**config.mk**
```make
export PLATFORM = ihp-sg13g2
export DESIGN_NAME = poly_horner_sequencer
export DESIGN_NICKNAME = d
export VERILOG_FILES = /design/src/rtl/poly_horner_sequencer.sv
export SDC_FILE = /design/constraint.sdc
export NUM_CORES = 2
export LEC_CHECK = 0
export ABC_AREA = 1
export CORE_UTILIZATION = 51
export DETAILED_ROUTE_END_ITERATION = 8
export DONT_BUFFER_PORTS = 1
export GPL_TIMING_DRIVEN = 0
export PLACE_DENSITY = 0.67
export SETUP_SLACK_MARGIN = 0.02
export SYNTH_ARGS = -nofsm -noshare
export SYNTH_HDL_FRONTEND = slang
export SYNTH_SLANG_ARGS = --single-unit
```
**constraint.sdc**
```tcl
create_clock -name clk -period 14.5 [get_ports clk]
set_clock_uncertainty 0.05 [all_clocks]
set_input_delay 1.45 -clock clk [delete_from_list [all_inputs] [get_ports clk]]
set_output_delay 1.45 -clock clk [all_outputs]
set_load 0.02 [all_outputs]
```
**src/rtl/poly_horner_sequencer.sv**
```systemverilog
// poly_horner_sequencer
// Evaluates y = c0 + c1*x + ... + c(N-1)*x^(N-1) with Horner's scheme over a
// single pipelined multiplier. Coefficients live in a run-time writable file.
// Ports:
//   clk, reset        rising-edge clock, asynchronous active-high reset
//   clk_enable        global enable; all registers hold while low
//   in_valid/in_ready sample handshake, In1 = x (sfix17_En16)
//   out_valid/out_ready result handshake, Out1 = y (sfix17_En16)
//   ovf               a saturation occurred in this evaluation (with out_valid)
//   coef_we/coef_addr/coef_data  coefficient write port (sfix20_En18)
//   coef_err          one-cycle pulse after a rejected coefficient write
module poly_horner_sequencer #(
  parameter int unsigned NUM_COEF   = 10,
  parameter int unsigned MUL_STAGES = 2
) (
  input  logic        clk,
  input  logic        reset,
  input  logic        clk_enable,
  input  logic        in_valid,
  output logic        in_ready,
  input  logic [16:0] In1,
  output logic        out_valid,
  input  logic        out_ready,
  output logic [16:0] Out1,
  output logic        ovf,
  input  logic        coef_we,
  input  logic [3:0]  coef_addr,
  input  logic [19:0] coef_data,
  output logic        coef_err
);

  localparam int unsigned X_W   = 17;         // sample / result width
  localparam int unsigned C_W   = 20;         // coefficient width
  localparam int unsigned A_W   = 24;         // accumulator width (En20)
  localparam int unsigned P_W   = A_W + X_W;  // full product width (En36)
  localparam int unsigned W_W   = P_W + 1;    // headroom for round/add/compare
  localparam int unsigned K_W   = 4;          // coefficient index width
  localparam int unsigned CNT_W = 3;          // multiplier wait counter width

  localparam logic signed [W_W-1:0] ACC_MAX = W_W'(2 ** (A_W - 1) - 1);
  localparam logic signed [W_W-1:0] ACC_MIN = ~ACC_MAX;
  localparam logic signed [W_W-1:0] OUT_MAX = W_W'(2 ** (X_W - 1) - 1);
  localparam logic signed [W_W-1:0] OUT_MIN = ~OUT_MAX;

  typedef enum logic [2:0] {IDLE, INIT, MUL, ACC, OUT} state_t;

  state_t                state;
  logic signed [C_W-1:0] coef [NUM_COEF];
  logic signed [A_W-1:0] acc;
  logic signed [X_W-1:0] x_reg;
  logic signed [P_W-1:0] pipe [MUL_STAGES];
  logic [K_W-1:0]        k;
  logic [CNT_W-1:0]      cnt;
  logic                  err_q;

  logic signed [P_W-1:0] prod_c;
  logic signed [C_W-1:0] coef_sel_c;
  logic signed [A_W-1:0] coef_sh_c;
  logic signed [W_W-1:0] rnd_c;
  logic signed [W_W-1:0] sum_c;
  logic signed [W_W-1:0] out_c;
  logic signed [A_W-1:0] prod_sat_c;
  logic signed [A_W-1:0] acc_next_c;
  logic signed [X_W-1:0] out_sat_c;
  logic                  prod_ovf_c;
  logic                  sum_ovf_c;
  logic                  out_ovf_c;
  logic                  addr_ok_c;

  // Shared multiplier input: acc and x are stable for the whole MUL phase.
  assign prod_c    = P_W'(acc) * P_W'(x_reg);
  assign in_ready  = (state == IDLE) && clk_enable;
  assign coef_err  = err_q && clk_enable;
  assign addr_ok_c = (32'(coef_addr) < NUM_COEF);

  // Datapath: round/saturate product, add aligned coefficient, form output.
  always_comb begin
    coef_sel_c = (state == INIT) ? coef[NUM_COEF-1] : coef[k];
    // En18 -> En20 alignment after sign extension to the accumulator width
    coef_sh_c  = A_W'(coef_sel_c) <<< 2;

    // Round half toward +inf, En36 -> En20
    rnd_c      = (W_W'(pipe[MUL_STAGES-1]) + W_W'(32768)) >>> 16;
    prod_ovf_c = 1'b0;
    prod_sat_c = rnd_c[A_W-1:0];
    if (rnd_c > ACC_MAX) begin
      prod_sat_c = ACC_MAX[A_W-1:0];
      prod_ovf_c = 1'b1;
    end else if (rnd_c < ACC_MIN) begin
      prod_sat_c = ACC_MIN[A_W-1:0];
      prod_ovf_c = 1'b1;
    end

    sum_c      = W_W'(prod_sat_c) + W_W'(coef_sh_c);
    sum_ovf_c  = 1'b0;
    acc_next_c = sum_c[A_W-1:0];
    if (sum_c > ACC_MAX) begin
      acc_next_c = ACC_MAX[A_W-1:0];
      sum_ovf_c  = 1'b1;
    end else if (sum_c < ACC_MIN) begin
      acc_next_c = ACC_MIN[A_W-1:0];
      sum_ovf_c  = 1'b1;
    end

    // Result formed from the final accumulator value, En20 -> En16 rounded
    out_c     = (W_W'(acc_next_c) + W_W'(8)) >>> 4;
    out_ovf_c = 1'b0;
    out_sat_c = out_c[X_W-1:0];
    if (out_c > OUT_MAX) begin
      out_sat_c = OUT_MAX[X_W-1:0];
      out_ovf_c = 1'b1;
    end else if (out_c < OUT_MIN) begin
      out_sat_c = OUT_MIN[X_W-1:0];
      out_ovf_c = 1'b1;
    end
  end

  // Sequencer, coefficient file and multiplier pipeline.
  always_ff @(posedge clk or posedge reset) begin
    if (reset) begin
      state     <= IDLE;
      acc       <= '0;
      x_reg     <= '0;
      k         <= '0;
      cnt       <= '0;
      Out1      <= '0;
      ovf       <= 1'b0;
      out_valid <= 1'b0;
      err_q     <= 1'b0;
      for (int i = 0; i < int'(NUM_COEF); i++) coef[i] <= '0;
      for (int i = 0; i < int'(MUL_STAGES); i++) pipe[i] <= '0;
    end else if (clk_enable) begin
      // Writes land only while idle so an evaluation never sees a torn set
      err_q <= 1'b0;
      if (coef_we) begin
        if (state == IDLE && addr_ok_c) coef[coef_addr] <= coef_data;
        else                            err_q <= 1'b1;
      end

      pipe[0] <= prod_c;
      for (int i = 1; i < int'(MUL_STAGES); i++) pipe[i] <= pipe[i-1];

      case (state)
        IDLE: begin
          if (in_valid) begin
            x_reg <= In1;
            state <= INIT;
          end
        end
        INIT: begin
          acc   <= coef_sh_c;
          k     <= K_W'(NUM_COEF - 2);
          ovf   <= 1'b0;
          cnt   <= '0;
          state <= MUL;
        end
        MUL: begin
          // Wait for the product to drain through the multiplier pipeline
          if (cnt == CNT_W'(MUL_STAGES - 1)) begin
            cnt   <= '0;
            state <= ACC;
          end else begin
            cnt <= cnt + CNT_W'(1);
          end
        end
        ACC: begin
          acc <= acc_next_c;
          if (k == '0) begin
            Out1      <= out_sat_c;
            ovf       <= ovf | prod_ovf_c | sum_ovf_c | out_ovf_c;
            out_valid <= 1'b1;
            state     <= OUT;
          end else begin
            ovf   <= ovf | prod_ovf_c | sum_ovf_c;
            k     <= k - K_W'(1);
            state <= MUL;
          end
        end
        OUT: begin
          if (out_ready) begin
            out_valid <= 1'b0;
            state     <= IDLE;
          end
        end
        default: state <= IDLE;
      endcase
    end
  end

endmodule

```
==> impl_metrics.csv <==
group,metric,value,unit
route,route.detailed.vias_per_inst,6.12,
logic_synthesis,syn-num-nets,4779,
min_path,min_path_type,"flop to flop",
placement,place_congestion,0.465,
die,floorplan.initialDensity,51.4,%
route,route.vias.total,31048,
clocking,clk_pin_slew,30,ps
logic_synthesis,syn-mean-instance-area,12.1,um2
clocking,post_cts_hold_buffer_count,0,
worst_setup_path,path_delay_family,"buffers and inverters",
die,ios,68,
sta,timing.final.crit_share,47.8,%
finish,footprint_of_the_multi_input_gates,36900,um2
logic_synthesis,syn_inst,4732,
global_routing,grt_first_pass_wirelength,204000,um
worst_setup_path,crit_slowest_cell,"sg13g2_buf_1",
worst_setup_path,timing.critical_path.arrival,7040,ps
die,floorplan_die_width,370,um
sta,setup_total_negative_slack,0,ps
clocking,clockRootBuffer,"sg13g2_buf_16",
sta,setup_viol_count_final,0,
clocking,tritoncts.num_buffers,50,
route,route.detailed.drc,0,
finish,nNetsFinal,5111,
worst_setup_path,crit_path_max_incr_delay,270,ps
clocking,post-cts-setup-buffers,0,
logic_synthesis,synth.ff_latch_count,323,
route,drtIter0Drc,1768,
placement,placement.io_buffers,0,
route,metal3_wirelength,57300,um
die,die_y,370,um
worst_setup_path,critPathBufInv,25,
sta,slew_headroom,79.3,%
global_routing,grt_overflow_total,0,
die,placement_rows,88,
worst_setup_path,criticalPathCategory,"flop to flop",
logic_synthesis,yosys-top-cells-area,"sg13g2_dfrbpq_1 (28%), sg13g2_nand2_1 (12%), sg13g2_xor2_1 (11%)",
worst_setup_path,required,14610,ps
die,tap-cell-count,0,
worst_setup_path,worstPathMaxFanout,8,
global_routing,maximum_number_of_pins_on_one_net_before_global_route_repair,9,
finish,diode_count,0,
finish,final-seq-area,15800,um2
finish,max_reg_flops,200,
route,wl_metal2,69700,um
logic_synthesis,synth_sequential_area_ratio,27.7,%
sta,setup_repair_after_global_routing_missed_its_margin,"no",
sta,timing_hold_violations_final,0,
placement,post_dp_cell_area,59100,um2
route,antenna_violating_nets_left,0,
worst_setup_path,crit_top_cell,"sg13g2_buf_1",
route,route.detailed.wl_per_inst,26.6,um
die,floorplan.core_area,111000,um2
global_routing,grt_antenna_before_repair,0,
logic_synthesis,yosysUniqueCellTypes,33,
sta,max_freq,144,MHz
global_routing,groute.usage.overall,12.6,%
logic_synthesis,syn_area,57100,um2
clocking,worst_skew_pair.late_latency,280,ps
status,outcome,"completed",
clocking,cts_resized,0,
finish,biggestRegsByFlops,"coef: 200 flops, pipe: 52 flops, acc: 24 flops",
global_routing,vias_in_the_first_global_route,30090,
worst_setup_path,cp-end-kind,"flop",
die,die_area,137000,um2
route,detail_route.first_pass.iterations,5,
sta,number_of_max_fanout_violations_in_the_final_report,0,
logic_synthesis,ys_warn_count,1,
flow_run,maxCapViolations,0,
logic_synthesis,yosys.area.top_type,"sg13g2_dfrbpq_1",
clocking,htree_levels,3,
worst_setup_path,critical_path.startpoint_type,"flop",
finish,max_flop_register,"coef",
sta,worst-slew-pin-transition,520,ps
finish,syn2layout_area_growth,8.17,%
sta,drv_slew,0,
finish,filler_cell_count,6639,
finish,design_area,61700,um2
clocking,cts-root-to-sink-buffers,3,
route,dr_wl_metal4,7820,um
placement,detailed_place_hpwl,113000,um
logic_synthesis,yosysTopAreaCellShare,27.7,%
clocking,clock_tree_from_tritoncts,"done",
route,detail_route.wirelength,135000,um
clocking,cts_num_sinks,323,
finish,drive_above_1_share,2.56,%
sta,finalWorstPathRequiredPeriod,6930,ps
[placed cells by master, fill, tap and decap left out, types with 84 or more instances in the layout]
cell | netlist | final
sg13g2_nand2_1 | 980 | 980
sg13g2_buf_1 | 247 | 527
sg13g2_o21ai_1 | 450 | 450
sg13g2_xor2_1 | 418 | 418
sg13g2_xnor2_1 | 402 | 402
sg13g2_inv_1 | 393 | 393
sg13g2_nor2_1 | 367 | 367
sg13g2_a21oi_1 | 354 | 354
sg13g2_dfrbpq_1 | 323 | 323
sg13g2_nand2b_1 | 145 | 145
sg13g2_a21o_1 | 124 | 124
sg13g2_and2_1 | 118 | 118
sg13g2_nor2b_1 | 109 | 109
sg13g2_nand3_1 | 84 | 84
[cells in the mapped netlist, drive strengths merged]
| master | number |
|---|---|
| and2 | 118 |
| o21ai | 450 |
| or2 | 12 |
| a21o | 124 |
| and4 | 1 |
| a221oi | 7 |
| xor2 | 418 |
| nor4 | 5 |
| inv | 397 |
| and3 | 3 |
| nor3 | 45 |
| nor2 | 367 |
| a22oi | 38 |
| nand4 | 14 |
| dfrbpq | 323 |
| nand3 | 84 |
| mux2 | 21 |
| nand2 | 1022 |
| or3 | 1 |
| nand2b | 145 |
| a21oi | 354 |
| xnor2 | 402 |
| nor2b | 109 |
| buf | 267 |
| nand3b | 5 |
[metrics by stage]
stage               hold slack (ps)  setup slack, ps  util, %  cells
floorplan                       216             7350        -   4732
finish                          233             7570     55.6   5070
global placement                224             4960     51.4   4732
CTS                             231             7670     55.6   5070
global route                    221             7100     55.6   5070
detailed placement              229             7690     53.2   5012
[cells by family (layout without fill, tap and decap cells)]
family                 count (synthesis)  in the layout  synth area share [%]
buffers and inverters                664           1002                  7.58
AO/OA/AOI/OAI                        973            973                  16.4
AND/OR/NAND/NOR                     1931           1931                  26.7
multiplexers                          21             21                 0.667
XOR/XNOR                             820            820                  20.9
flip-flops                           323            323                  27.7
[worst paths after layout]
kind                            slack (ps)        end  depth (start not counted)       from
worst max-delay path                  7570   Out1[12]                         53       k[2]
worst min-delay path                   230  coef[185]                          2  coef[185]
worst max register to register        7570   Out1[12]                         53       k[2]
worst min register to register         230  coef[185]                          2  coef[185]
max in group asynchronous            11970   coef[16]                          5      reset
min in group asynchronous             1600     acc[6]                          2      reset
[worst min-delay path: stages (launching register included)]
cell and delay, ps:
sg13g2_dfrbpq_1 170, sg13g2_nand2_1 40, sg13g2_o21ai_1 40
[metal layers]
layer	part of all wire (%)	GRT usage, %
Metal5	0.045	0
Metal4	5.8	0.628
Metal3	42	19.5
Metal2	52	31.5
[area by class of cell]
cell class                      count  area share [%]
Multi-Input combinational cell   3745            59.8
Clock buffer                       58            4.26
Buffer                            267            3.48
Sequential cell                   323            25.6
Timing Repair Buffer              280            3.29
Inverter                          397            3.53
Power is not shown: default switching activity piles up to over one toggle a cycle in this logic, so the estimate is an artifact.
